<file path="config.mk">
export PLATFORM = ihp-sg13g2
export DESIGN_NAME = fpalu_result_pack
export DESIGN_NICKNAME = d
export VERILOG_FILES = /design/src/rtl/fpalu_result_pack.sv
export SDC_FILE = /design/constraint.sdc
export NUM_CORES = 1
export LEC_CHECK = 0
export ABC_CLOCK_PERIOD_IN_PS = 2300
export BUFFER_PORTS_ARGS = -buffer_cell sg13g2_buf_4
export CORE_UTILIZATION = 55
export DETAILED_ROUTE_END_ITERATION = 16
export GPL_ROUTABILITY_DRIVEN = 0
export HOLD_SLACK_MARGIN = 0.03
export MAX_ROUTING_LAYER = Metal4
export PLACE_DENSITY_LB_ADDON = 0.08
export SETUP_SLACK_MARGIN = 0.3
export SYNTH_ARGS = -nofsm -noshare
export SYNTH_HDL_FRONTEND = slang
export SYNTH_SLANG_ARGS = --single-unit
</file>
<file path="constraint.sdc">
create_clock -name clk -period 2.3 [get_ports clk]
set_input_delay 0 -clock clk [delete_from_list [all_inputs] [get_ports clk]]
set_output_delay 0 -clock clk [all_outputs]
set_load 0.01 [all_outputs]
</file>
<file path="src/rtl/fpalu_result_pack.sv">
// Result pack stage of the FP ALU: normalizes the unified-format result, rounds MUL16i
// results to RND_W significant bits, and hands the packed word downstream through a 2-deep valid/ready pipe.
`timescale 1ns/1ps
module fpalu_result_pack #(
    parameter int EXP_W = 6,
    parameter int MAN_W = 22,
    parameter int RND_W = 11
) (
    input  logic             clk,
    input  logic             rst,
    input  logic             in_valid,
    output logic             in_ready,
    input  logic [1:0]       in_opcode,
    input  logic             in_sgn,
    input  logic [EXP_W-1:0] in_exp,
    input  logic [MAN_W-1:0] in_man_dn,
    output logic             out_valid,
    input  logic             out_ready,
    output logic             out_y_sgn,
    output logic [EXP_W-1:0] out_y_exp,
    output logic [MAN_W-1:0] out_y_man,
    output logic [3:0]       out_flags
);
    localparam int LZ_W = $clog2(MAN_W + 1);
    localparam int LOW_W = MAN_W - RND_W;

    function automatic logic [LZ_W-1:0] lzc(input logic [MAN_W-1:0] v);
        logic [LZ_W-1:0] n;
        n = LZ_W'(MAN_W);
        // Ascending scan: the highest set bit is the last one to write n.
        for (int i = 0; i < MAN_W; i++) begin
            if (v[i]) begin
                n = LZ_W'(MAN_W - 1 - i);
            end else begin
                n = n;
            end
        end
        return n;
    endfunction

    logic             s1_valid_r;
    logic [1:0]       s1_op_r;
    logic             s1_sgn_r;
    logic [EXP_W-1:0] s1_exp_r;
    logic [MAN_W-1:0] s1_man_r;
    logic             s1_uf_r;
    logic             s1_zero_r;

    logic             out_valid_r;
    logic             out_sgn_r;
    logic [EXP_W-1:0] out_exp_r;
    logic [MAN_W-1:0] out_man_r;
    logic [3:0]       out_flags_r;

    logic             s1_moves_s;
    logic             out_load_s;
    logic [LZ_W-1:0]  lz_s;
    logic [EXP_W-1:0] n_exp_s;
    logic [MAN_W-1:0] n_man_s;
    logic             n_uf_s;
    logic             n_zero_s;

    logic [RND_W-1:0] keep_s;
    logic             guard_s;
    logic             sticky_s;
    logic             inc_s;
    logic [RND_W:0]   sum_s;
    logic [EXP_W-1:0] r_exp_s;
    logic [MAN_W-1:0] r_man_s;
    logic             r_ovf_s;
    logic             r_inexact_s;

    assign out_load_s = !out_valid_r | out_ready;
    assign s1_moves_s = s1_valid_r & out_load_s;
    assign in_ready   = !s1_valid_r | s1_moves_s;

    // Stage 1 normalize: shift out leading zeros, stopping at exponent zero on underflow.
    always_comb begin
        lz_s     = lzc(in_man_dn);
        n_exp_s  = {EXP_W{1'b0}};
        n_man_s  = {MAN_W{1'b0}};
        n_uf_s   = 1'b0;
        n_zero_s = 1'b0;
        if (in_man_dn == {MAN_W{1'b0}}) begin
            n_zero_s = 1'b1;
        end else if (in_exp > EXP_W'(lz_s)) begin
            n_exp_s = in_exp - EXP_W'(lz_s);
            n_man_s = in_man_dn << lz_s;
        end else begin
            n_man_s = in_man_dn << in_exp;
            n_uf_s  = 1'b1;
        end
    end

    // Stage 2 round: half-to-even on the kept MSBs for MUL16i, identity otherwise.
    always_comb begin
        keep_s      = s1_man_r[MAN_W-1 -: RND_W];
        guard_s     = s1_man_r[LOW_W-1];
        sticky_s    = |s1_man_r[LOW_W-2:0];
        inc_s       = guard_s & (sticky_s | keep_s[0]);
        sum_s       = {1'b0, keep_s} + {{RND_W{1'b0}}, inc_s};
        r_exp_s     = s1_exp_r;
        r_man_s     = s1_man_r;
        r_ovf_s     = 1'b0;
        r_inexact_s = 1'b0;
        if (s1_op_r == 2'b10) begin
            r_inexact_s = guard_s | sticky_s;
            if (sum_s[RND_W]) begin
                if (s1_exp_r != {EXP_W{1'b1}}) begin
                    r_exp_s = s1_exp_r + {{(EXP_W-1){1'b0}}, 1'b1};
                    r_man_s = {1'b1, {(MAN_W-1){1'b0}}};
                end else begin
                    r_exp_s = {EXP_W{1'b1}};
                    r_man_s = {{RND_W{1'b1}}, {LOW_W{1'b0}}};
                    r_ovf_s = 1'b1;
                end
            end else begin
                r_man_s = {sum_s[RND_W-1:0], {LOW_W{1'b0}}};
            end
        end else begin
            r_inexact_s = 1'b0;
        end
    end

    // Stage 1 register: loads whenever the stage is empty or its content moves on.
    always_ff @(posedge clk or posedge rst) begin
        if (rst) begin
            s1_valid_r <= 1'b0;
            s1_op_r    <= 2'b00;
            s1_sgn_r   <= 1'b0;
            s1_exp_r   <= {EXP_W{1'b0}};
            s1_man_r   <= {MAN_W{1'b0}};
            s1_uf_r    <= 1'b0;
            s1_zero_r  <= 1'b0;
        end else if (in_ready) begin
            s1_valid_r <= in_valid;
            if (in_valid) begin
                s1_op_r   <= in_opcode;
                s1_sgn_r  <= in_sgn;
                s1_exp_r  <= n_exp_s;
                s1_man_r  <= n_man_s;
                s1_uf_r   <= n_uf_s;
                s1_zero_r <= n_zero_s;
            end
        end
    end

    // Output register: holds its word while the consumer stalls.
    always_ff @(posedge clk or posedge rst) begin
        if (rst) begin
            out_valid_r <= 1'b0;
            out_sgn_r   <= 1'b0;
            out_exp_r   <= {EXP_W{1'b0}};
            out_man_r   <= {MAN_W{1'b0}};
            out_flags_r <= 4'b0000;
        end else if (out_load_s) begin
            out_valid_r <= s1_valid_r;
            if (s1_valid_r) begin
                out_sgn_r   <= s1_sgn_r;
                out_exp_r   <= r_exp_s;
                out_man_r   <= r_man_s;
                out_flags_r <= {r_ovf_s, s1_uf_r, r_inexact_s, s1_zero_r};
            end
        end
    end

    assign out_valid = out_valid_r;
    assign out_y_sgn = out_sgn_r;
    assign out_y_exp = out_exp_r;
    assign out_y_man = out_man_r;
    assign out_flags = out_flags_r;

endmodule

</file>
* After elaboration in Yosys (flattened, before gate mapping)
Index checks and enable logic that the tools add are counted.
** Storage, ports and cells
- Bits in registers :: 68
- Input port bits :: 35
- Latch bits :: 0
- Output and inout bits :: 35
- Bits in writable memories :: 0
- Bits in read-only memories :: 0
- Memories kept :: 0
** Operators by class
- $add $sub $neg :: 3
- Bitwise gates (word level) :: 6
- Order comparisons :: 1
- Reduce and logical (&&, ||, !) cells :: 6
- Div/mod/pow operators :: 0
- Equal/unequal tests :: 2
- $mul :: 0
- Muxes and demuxes :: 39
- Shift operators :: 2
** Operators by type and width (count)
- 2-to-1 mux 5 bit :: 21
- 2-to-1 mux 22 bit :: 4
- 2-to-1 mux 6 bit :: 5
- logical NOT 22 bit :: 1
- left shift 22 x 5 -> 22 bit :: 1
- left shift 22 x 6 -> 22 bit :: 1
- 2-to-1 mux 21 bit :: 1
- adder 11 x 1 -> 12 bit :: 1
- OR reduction 10 bit :: 1
- 2-to-1 mux 1 bit :: 7
- adder 6 x 1 -> 6 bit (second input constant) :: 1
- > comparator 6 x 5 -> 1 bit :: 1
- != test 6 bit (second input constant) :: 1
- subtractor 6 x 5 -> 6 bit :: 1
- bitwise OR 1 bit :: 4
- AND reduction 2 bit :: 2
- AND 1 bit :: 2
- equality test 2 bit (second input constant) :: 1
- logical NOT 1 bit :: 2
- 2-to-1 mux 2 bit :: 1

* Depth between registers and ports, before layout
Gate-level depths: netlist of run 1.
- Word-level depth :: 25
- Mapped depth :: 16
- Gate-level depth less buffers :: 11

* Worst setup path after synthesis of run 1
OpenSTA, ideal clock, no wires.
- Kind :: in2reg
- Start point :: input port in_man_dn[18]
- End point :: register s1_man_r[16]
- Required time :: 2.170 ns
- Stages :: 13
- Path buffers :: 2
- Slack :: 0.375 ns
- Arrival :: 1.795 ns
- Cell sequence :: buf_4 -> nor4_2 -> nand2_2 -> or4_1 -> and3_2 -> nor3_1 -> o21ai_1 -> nor2_2 -> buf_2 -> mux2_1 -> a21o_1 -> a221oi_1 -> a21oi_1
** On the way
- Cells in the longest elaborated chain, start to end :: 7
- Elaborated cells on any way between the ends :: 10
- Classes of those cells :: 1 x order compare; 2 x shift; 6 x mux; 1 x reduce/logical
** Ends and longest elaborated chain
- start: declaration :: line 16 : input logic [MAN_W-1:0] in_man_dn,
- 2-to-1 mux 5 bit (4 in a row) :: line 32 : if (v[i]) begin
- left shift 22 x 5 -> 22 bit or > comparator 6 x 5 -> 1 bit (tied branches) :: line 88, 86
- 2-to-1 mux 22 bit :: line 86 : end else if (in_exp > EXP_W'(lz_s)) begin
- 2-to-1 mux 22 bit * :: line 84 : if (in_man_dn == {MAN_W{1'b0}}) begin
- end signal: assignment :: line 132 : s1_man_r <= {MAN_W{1'b0}};
- end signal: assignment :: line 141 : s1_man_r <= n_man_s;
- end: declaration :: line 45 : logic [MAN_W-1:0] s1_man_r;
Mark *: on every way between the ends. The rest lies on a longest branch, timed or not.
A chain may end at the register's enable or synchronous reset.

* Worst setup path after layout of run 1
- Start point :: input port in_man_dn[21]
- End point :: register s1_man_r[20]
** On the way
- Cells in the longest elaborated chain, start to end :: 4
- Elaborated cells on any way between the ends :: 7
- Classes of those cells :: 1 x order compare; 2 x shift; 3 x mux; 1 x reduce/logical
** Ends and longest elaborated chain (line)
- 2-to-1 mux 5 bit :: 32
- left shift 22 x 5 -> 22 bit or > comparator 6 x 5 -> 1 bit (tied branches) :: 88, 86
- 2-to-1 mux 22 bit :: 86
- 2-to-1 mux 22 bit * :: 84
Marked as above.

==> impl_metrics.tcl, run 1 <==
set metrics [dict create \
    drive_above_1_share_pct 15.7 \
    grt_setup_unrepaired "true" \
    dp_hpwl_microns 14900 \
    synth_ff_type "dfrbpq_1" \
    drt-initial-drc-count 346 \
    cts_tree "built" \
    hold_path_class "input pin to flop" \
    fin_worst_skew_ps 7.79 \
    rows 33 \
    die_h_microns 162 \
    period_share_pct 83.6 \
    yosysWarningCount 1 \
    end_kind "flop" \
    synthCells 586 \
    drt-total-wl_microns 18900 \
    final-hold-violation-count 0 \
    synth_area_sq_mm 0.00885 \
    cts_sinks 68 \
    p_per_area_mw_per_mm2 343 \
    final_nets 750 \
    detail_route.wl_per_cell_microns 26.1 \
    vias 4767 \
    use_metal2_pct 25.9 \
    vias_per_cell 6.58 \
    ctsLongestPathBuffers 2 \
    criticalPathCategory "input pin to flop" \
    metal3_usage_pct 14.2 \
    status "complete, but fails checks" \
    cts_root_buffer "buf_4" \
    setup_viol 0 \
    setup_tns_ps 0 \
    ys_ff_latch 68 \
    fin_crit_ps 1920 \
    grt_pass1_vias 4785 \
    crit_arrival_ps 2120 \
    grt_max_degree 17 \
    drt_first_pass_iters 4 \
    syn_avg_cell_area_sq_um 15.1 \
    grt_usage_pct 13.5 \
    synth_nets 621 \
    htreeDepth 4 \
    critPathLaunchType "input pin" \
    metal4_usage_pct 0.381 \
    required_ps 2500 \
    portBuffers 69 \
    design_area_sq_mm 0.0108 \
    cap_violations 0 \
    top_usage_layer "Metal2" \
    ys_types 34 \
    max_freq_mhz 520 \
    nFillCells 772 \
    grt_pass1_wl_microns 30100 \
    coreArea_sq_mm 0.0157 \
    nWellTaps 0 \
    yosysSeqAreaShare_pct 37.6 \
    die-area_sq_mm 0.0262 \
    slew_headroom_pct 86.3 \
    syn2layout_area_growth_pct 21.8 \
    hold_ws_ps 50.0 \
    total_leakage_power_nw 386 \
    drv_slew 0 \
    die_x_microns 162 \
    antenna_left 0 \
    drv_fanout 1 \
    violations "max-fanout violations" \
    clkSlewWorstSetupHoldPaths_ps 30 \
    numCtsBuffers 17 \
    overflow 0 \
    ir_drop_uv 7130 \
    diodes 0 \
    cp_max_fo 5 \
    final_cell_mix "71 x buf_4, 69 x buf_1, 68 x dfrbpq_1" \
    drcViolationCount 0 \
    insertion_delay_ps 330 \
    worst_pin_slew_ps 343 \
    dpl_cell_area_sq_mm 0.00996 \
    antenna_found_initial 0 \
    ioPinCount 70 \
    initial_utilization_pct 56.2 \
    final_common_cell "buf_4" \
]
[stage by stage]
step	total power, mW	utilization, %	setup slack, ps	instances
final	3.70	68.5	376	725
after global routing	3.87	68.5	292	725
after CTS	3.71	67.7	349	717
after detailed placement	2.80	63.2	57.0	672
after global placement	2.79	63.2	85.1	672
after floorplan	2.46	-	375	586
[layout make-up]
class | count | area (sq um) | share of cell area [%]
clock buffers | 17 | 392 | 3.63
clock inverters | 12 | 65.3 | 0.605
inverters | 40 | 218 | 2.02
multi-input cells | 424 | 4860 | 45.1
flip-flops and latches | 68 | 3330 | 30.9
repair buffers | 164 | 1920 | 17.8
[routing by layer]
layer / share of wire, % / wire length (microns) / up-vias
Metal1: - / - / 2392
Metal2: 52 / 9780 / 2211
Metal3: 42 / 8030 / 164
Metal4: 5.8 / 1100 / 0
Metal5: 0 / 0 / -
[worst max-delay path, cell delays in order]
cell and delay (ps):
buf_4 70, nor4_2 260, nand2_2 100, o21ai_1 220
buf_1 120, a21o_1 110, o21ai_1 80, o21ai_1 180
nor2_2 120, buf_1 140, nand2_1 70, nand3_1 70
dlygate4sd3_1 400, a221oi_1 110, a22oi_1 80
[cell usage after synthesis, types with 3 or more instances]
master    count  share of area, %
a22oi_1      30               3.7
nand2_2       3              0.37
inv_1        40               2.5
or2_1         9              0.92
dfrbpq_1     68                38
and2_1       16               1.6
nor4_2        4              0.98
buf_2        13               1.3
nand3_1      24               2.5
mux4_1       14               6.0
nand3b_1      6              0.86
nor2b_1       6              0.61
nand2b_1     11               1.1
mux2_1       38               7.8
a21o_1       16               2.3
and3_1        5              0.72
nand2_1      61               5.0
buf_4         5              0.82
nand4_1       5              0.61
a21oi_1      37               3.8
o21ai_1      47               4.8
xnor2_1      13               2.1
nor3_1       11               1.1
nor2_1       40               3.3
buf_1        34               2.8
xor2_1        3              0.49
or4_1         3              0.49
a221oi_1     10               1.6
nor4_1        8              0.98
[registers in the layout, summed over array words and instances (netlist names), 2 cells and up]
| register | cells |
|---|---|
| out_flags | 4 |
| s1_op_r | 2 |
| s1_man_r | 22 |
| s1_exp_r | 6 |
| out_y_exp | 6 |
| out_y_man | 22 |
[cells by family (layout without fill, tap and decap cells)]
family	count (synthesis)	in the layout	share of synthesized area (%)
AOI/OAI and AO/OA	141	141	16.4
and+or+nand+nor	215	215	21.6
DFF	68	68	37.6
xor gates and xnor gates	16	16	2.62
muxes	52	52	13.8
buffers and inverters	94	233	7.93
[report_power, final]
group | switching [mW] | total [mW] | internal [mW]
Combinational | 0.386 | 0.822 | 0.436
Clock | 0.340 | 0.879 | 0.539
Sequential | 0.111 | 2.00 | 1.89
[timing repair]
item	in CTS	in global routing
gates resized for setup	2	8
hold buffers	14	2
endpoints found under the setup margin	14	17
pin swaps	1	7
setup buffers	2	6
gates cloned	0	0
hold endpoints to repair	13	3
[final timing paths]
path / start / to / slack (ps) / cells past startpoint
max: in_man_dn[21] / s1_man_r[20]$_DFFE_PP0P_ / 380 / 15
min: in_exp[0] / s1_exp_r[0]$_DFFE_PP0P_ / 50 / 5
max reg2reg: s1_op_r[0]$_DFFE_PP0P_ / out_y_man[16]$_DFFE_PP0P_ / 430 / 11
min reg2reg: out_flags[0]$_DFFE_PP0P_ / out_flags[0]$_DFFE_PP0P_ / 290 / 2
max in group asynchronous: rst / s1_man_r[18]$_DFFE_PP0P_ / 1330 / 5
min in group asynchronous: rst / out_y_man[21]$_DFFE_PP0P_ / 430 / 3
No activity file was read; power rests on OpenSTA's default activity.
==> inputs of run 2 (changes only) <==
--- a/config.mk
+++ b/config.mk
@@ -5,9 +5,9 @@
 export SDC_FILE = /design/constraint.sdc
 export NUM_CORES = 1
 export LEC_CHECK = 0
-export ABC_CLOCK_PERIOD_IN_PS = 2300
+export ABC_CLOCK_PERIOD_IN_PS = 1610
 export BUFFER_PORTS_ARGS = -buffer_cell sg13g2_buf_4
-export CORE_UTILIZATION = 55
+export CORE_UTILIZATION = 54
 export DETAILED_ROUTE_END_ITERATION = 16
 export GPL_ROUTABILITY_DRIVEN = 0
 export HOLD_SLACK_MARGIN = 0.03
==> constraint.sdc (replaced) <==
create_clock -name clk -period 1.61 [get_ports clk]
set_input_delay 0 -clock clk [delete_from_list [all_inputs] [get_ports clk]]
set_output_delay 0 -clock clk [all_outputs]
set_load 0.01 [all_outputs]
==> run 2 against run 1 <==
  * The run ends with max-fanout violations, negative setup slack unresolved
  * Clock power up 42%
  * Via count up 19%
  * Largest cell class unchanged
  * Register-to-register slack worse by 560 ps
  * Critical path depth up 1
  * Global-route usage up 2.1 points
  * Sequential share of layout area down 5.8 points
  * Clock skew down 4.2 ps
  * Wire length up 20%
  * Critical endpoint is now s1_man_r[16]$_DFFE_PP0P_
  * Cell area up 23%
  * Non-clock buffer count up 189
==> impl_metrics.tcl, run 2 (same netlist as run 1, synthesis figures left out) <==
set metrics [dict create \
    detail_route.wl_per_cell_microns 24.9 \
    metal3_length_microns 9030 \
    cts_sinks 68 \
    multiInputGateArea_sq_mm 0.00511 \
    violations "max-fanout violations, negative setup slack" \
    crit_cells 16 \
    grt_pass1_vias 5524 \
    vias_per_cell 6.19 \
    ir_drop_uv 7170 \
    setup_tns_ps -3450 \
    drive_above_1_share_pct 26.4 \
    die_h_microns 163 \
    finalPower_mw 5.63 \
    critPathLaunchType "input pin" \
    worst_pin_slew_ps 266 \
    fin_ws_ps -160 \
    fin_worst_skew_ps 3.58 \
    cap_violations 0 \
    crit_slowest_cell "mux2_1" \
    max_freq_mhz 565 \
    nFillCells 594 \
    drv_slew 0 \
    drt-total-wl_microns 22700 \
    period_share_pct 110 \
    overflow 0 \
    nWellTaps 0 \
    fin_crit_ps 1770 \
    p_per_area_mw_per_mm2 424 \
    vias 5657 \
    final_cell_mix "190 x buf_1, 68 x buf_4, 68 x dfrbpq_1" \
    ctsLongestPathBuffers 2 \
    cp_max_fo 8 \
    final_nets 939 \
    grt_pass1_wl_microns 35200 \
    coreArea_sq_mm 0.0159 \
    wl_metal4_microns 1560 \
    rows 33 \
    drcViolationCount 0 \
    final-hold-violation-count 0 \
    numCtsBuffers 17 \
    critPathBufInv 5 \
    wl_metal2_microns 12100 \
    syn2layout_area_growth_pct 50.2 \
    grt_usage_pct 15.7 \
    required_ps 1820 \
    crit_path_cell_trace "buf_16 -> buf_1 -> buf_8 -> or2_1 -> a21oi_2 -> a21o_1 -> a21oi_1 -> nor3_2 -> o21ai_1 -> nor2_2 -> buf_8 -> buf_1 -> mux2_1 -> a21o_1 -> a221oi_1 -> a21oi_1" \
    dp_hpwl_microns 16100 \
    insertion_delay_ps 330 \
    drt_first_pass_iters 5 \
    portBuffers 69 \
    clkSlewWorstSetupHoldPaths_ps 30 \
    end_kind "flop" \
    antenna_found_initial 0 \
    finish.utilization_pct 83.5 \
    drv_fanout 1 \
    slew_headroom_pct 89.4 \
    cts_tree "built" \
    antenna_left 0 \
    seq_area_sq_mm 0.00333 \
    final_common_cell "buf_1" \
    hold_path_class "input pin to asynchronous set/reset pin" \
    grt_max_degree 17 \
    die-area_sq_mm 0.0266 \
    die_x_microns 163 \
    setup_viol 47 \
    total_leakage_power_nw 294 \
    htreeDepth 4 \
    reg2reg_depth 11 \
    ff2ff_setup_slack_ps -130 \
    max_stage_delay_ps 190 \
    diodes 0 \
    ioPinCount 70 \
    drt-initial-drc-count 297 \
    cts_root_buffer "buf_4" \
    status "complete, but fails checks" \
    initial_utilization_pct 55.6 \
    criticalPathCategory "input pin to flop" \
    path_delay_family "compound AO/OA/AOI/OAI gates" \
    grt_setup_unrepaired "true" \
    crit_arrival_ps 1980 \
]
==> run 2: changes by cell type in the layout (fill, tap and decap cells not counted), moves of 18 or more <==
cell	before	now
buf_8	20	50
a21oi_1	36	18
buf_1	69	190
buf_2	5	42
a21oi_2	2	20
==> run 2: routing by layer <==
metal   GRT usage [%]  part of all wire [%]  vias to the layer above
Metal4          0.534                   6.9                        0
Metal2           30.6                    53                     2592
Metal1              -                     -                     2788
Metal5              -                     0                        -
Metal3           15.8                    40                      277
==> run 2: repair_timing <==
item | 4_1_cts | 5_1_grt
hold endpoints to repair | 11 | 0
gates resized for setup | 101 | 46
endpoints found under the setup margin | 42 | 57
pin swaps | 41 | 33
hold buffers | 9 | 0
setup buffers | 58 | 26
==> run 2: area by class of cell <==
type,instances,area share (%)
multi-input combinational,424,38.4
timing repair buffer,353,31.4
sequential,68,25.0
clock buffer,17,2.95
inverter,40,1.66
clock inverter,12,0.491
==> run 2: where the power goes <==
| group | switching, mW | internal, mW |
|---|---|---|
| registers | 0.157 | 2.69 |
| clock network | 0.476 | 0.770 |
| logic | 0.673 | 0.864 |
==> run 2: metrics by stage <==
stage / worst slack, ps / hold slack (ps) / area, sq um / cells
2_1_floorplan: -248 / 96.8 / 9190 / 586
3_3_place_gp: -406 / 168 / 11000 / 792
3_5_place_dp: -470 / 175 / 11000 / 792
4_1_cts: -72.2 / 82.9 / 12700 / 888
5_1_grt: -255 / 82.9 / 13300 / 914
6_report: -160 / 92.9 / 13300 / 914
==> run 2: path summary, 6_finish.rpt <==
check / start / endpoint
worst min-delay path: rst / out_y_man[17]$_DFFE_PP0P_
worst min register to register: out_y_exp[4]$_DFFE_PP0P_ / out_y_exp[4]$_DFFE_PP0P_
max in group asynchronous: rst / s1_man_r[10]$_DFFE_PP0P_
worst max register to register: s1_op_r[0]$_DFFE_PP0P_ / out_y_man[13]$_DFFE_PP0P_
worst max-delay path: in_man_dn[7] / s1_man_r[16]$_DFFE_PP0P_
min in group clk: in_man_dn[20] / s1_man_r[21]$_DFFE_PP0P_
==> run 2: tightest hold or removal path: cells and delay by family <==
family   cells  cell delay, ps
buf+inv      3             280
==> inputs of run 3 (changes only) <==
--- a/config.mk
+++ b/config.mk
@@ -5,9 +5,9 @@
 export SDC_FILE = /design/constraint.sdc
 export NUM_CORES = 1
 export LEC_CHECK = 0
-export ABC_CLOCK_PERIOD_IN_PS = 1610
+export ABC_CLOCK_PERIOD_IN_PS = 2200
 export BUFFER_PORTS_ARGS = -buffer_cell sg13g2_buf_4
-export CORE_UTILIZATION = 54
+export CORE_UTILIZATION = 55
 export DETAILED_ROUTE_END_ITERATION = 16
 export GPL_ROUTABILITY_DRIVEN = 0
 export HOLD_SLACK_MARGIN = 0.03
==> constraint.sdc (replaced) <==
create_clock -name clk -period 2.2 [get_ports clk]
set_input_delay 0 -clock clk [delete_from_list [all_inputs] [get_ports clk]]
set_output_delay 0 -clock clk [all_outputs]
set_load 0.01 [all_outputs]
==> run 3 against run 2 <==
  * Cell count is 14% lower
  * Largest cell class unchanged
  * Wire length is 11% lower
  * Worst hold slack worse by 26 ps
  * Sequential cell count stayed put
  * The run ends with max-fanout violations unresolved
  * Global-route usage is 1.7 points lower
  * Setup slack better by 450 ps
  * Via count is 9.9% lower
  * Sequential power is 27% lower
  * Cell area is 15% lower
  * First-iteration DRC count is 35% higher
  * Non-clock buffer count is 130 lower
==> impl_metrics.tcl, run 3 (same netlist as run 1, synthesis figures left out) <==
set metrics [dict create \
    drive_above_1_share_pct 16.8 \
    nWellTaps 0 \
    p_per_area_mw_per_mm2 345 \
    final-hold-violation-count 0 \
    portBuffers 69 \
    seq_area_sq_mm 0.00334 \
    violations "max-fanout violations" \
    coreArea_sq_mm 0.0157 \
    hold_path_class "input pin to flop" \
    initial_utilization_pct 56.2 \
    rows 33 \
    drt-initial-drc-count 402 \
    ioPinCount 70 \
    die_x_microns 162 \
    cp_max_fo 3 \
    die_h_microns 162 \
    grt_usage_pct 13.9 \
    grt_pass1_vias 4860 \
    drv_slew 0 \
    vias 5097 \
    syn2layout_area_growth_pct 27.4 \
    die-area_sq_mm 0.0262 \
    grt_pass1_wl_microns 30600 \
    diodes 0 \
    antenna_left 0 \
    fin_worst_skew_ps 3.93 \
    drcViolationCount 0 \
    worst_pin_slew_ps 299 \
    insertion_delay_ps 330 \
    end_kind "flop" \
    ctsLongestPathBuffers 2 \
    crit_arrival_ps 2110 \
    max_freq_mhz 525 \
    grt_setup_unrepaired "true" \
    cap_violations 0 \
    htreeDepth 4 \
    critPathLaunchType "flop" \
    final_cells 784 \
    grt_max_degree 17 \
    worstHoldPathCells 5 \
    status "complete, but fails checks" \
    dp_cells 674 \
    dp_hpwl_microns 15100 \
    antenna_found_initial 0 \
    drv_fanout 1 \
    fin_crit_ps 1910 \
    nFillCells 724 \
    vias_per_cell 6.50 \
    required_ps 2410 \
    finalPower_mw 3.90 \
    setup_viol 0 \
    final_nets 809 \
    criticalPathCategory "flop to flop" \
    multiInputGateArea_sq_mm 0.00489 \
    period_share_pct 86.6 \
    overflow 0 \
    finish.utilization_pct 71.6 \
    final_cell_mix "118 x buf_1, 72 x buf_4, 65 x dfrbpq_1" \
    cts_tree "built" \
    clkSlewWorstSetupHoldPaths_ps 30 \
    total_leakage_power_nw 363 \
    cts_root_buffer "buf_4" \
    design_area_sq_mm 0.0113 \
    drt-total-wl_microns 20300 \
    detail_route.wl_per_cell_microns 25.9 \
    cts_sinks 68 \
    post-place-ws_ps -11.6 \
    ir_drop_uv 20900 \
    drt_first_pass_iters 4 \
    reg2reg_depth 20 \
    dpl_cell_area_sq_mm 0.00997 \
    slew_headroom_pct 88.1 \
    fin_ws_ps 294 \
    numCtsBuffers 17 \
    final_common_cell "buf_1" \
]
run 3: area by class of cell:
type	count	area share (%)
clock buffers	17	3.47
inverters	40	1.93
repair buffers	223	21.1
clock inverters	12	0.579
multi-input cells	424	43.4
flip-flops and latches	68	29.6
run 3: worst max-delay path, stage by stage, from the launching register on:
cell and delay (ps):
dfrbpq_2 190, nand2b_1 110, nor3_2 130, and3_1 180, buf_1 80, buf_1 60
buf_1 60, buf_1 60, buf_1 80, buf_1 80, buf_1 70, buf_1 60
buf_1 70, buf_1 60, buf_1 70, buf_1 80, buf_1 70, buf_1 70
buf_1 80, or2_1 70, a22oi_1 50
run 3: power by group:
group          internal, mW  switching, mW  total [mW]
sequential             1.97          0.118        2.09
combinational         0.466          0.411       0.876
clock                 0.564          0.365       0.929
run 3: final timing paths:
check                                         start                         to  slack, ps
hold / removal                            in_exp[2]    s1_exp_r[3]$_DFFE_PP0P_         70
min in group asynchronous                       rst       s1_sgn_r$_DFFE_PP0P_        320
setup / recovery             s1_op_r[0]$_DFFE_PP0P_  out_y_man[15]$_DFFE_PP0P_        290
setup reg to reg             s1_op_r[0]$_DFFE_PP0P_  out_y_man[15]$_DFFE_PP0P_        290
hold reg to reg            out_y_man[6]$_DFFE_PP0P_   out_y_man[6]$_DFFE_PP0P_        290
max in group asynchronous                       rst  out_y_man[15]$_DFFE_PP0P_       1170
run 3: layer usage:
layer   wire [microns]  up-vias  track usage, %  part of all wire [%]
Metal1               -     2520               -                     -
Metal3            8430      211            14.8                    41
Metal5               0        -               -                     0
Metal4            1310        0           0.554                   6.4
Metal2           10600     2366            26.1                    52
run 3: metrics by stage:
step	TNS [ps]	hold WS, ps
after CTS	0	63.5
final	0	66.5
after global routing	0	70.3
after global placement	0	177
after detailed placement	-11.9	180
after floorplan	0	96.8
run 3: timing repair:
item                                    in CTS  in global routing
setup buffers                                4                 60
hold endpoints to repair                    14                  0
hold buffers                                17                  0
pin swaps                                    1                 17
resized for setup                            4                 21
endpoints found under the setup margin      14                 37
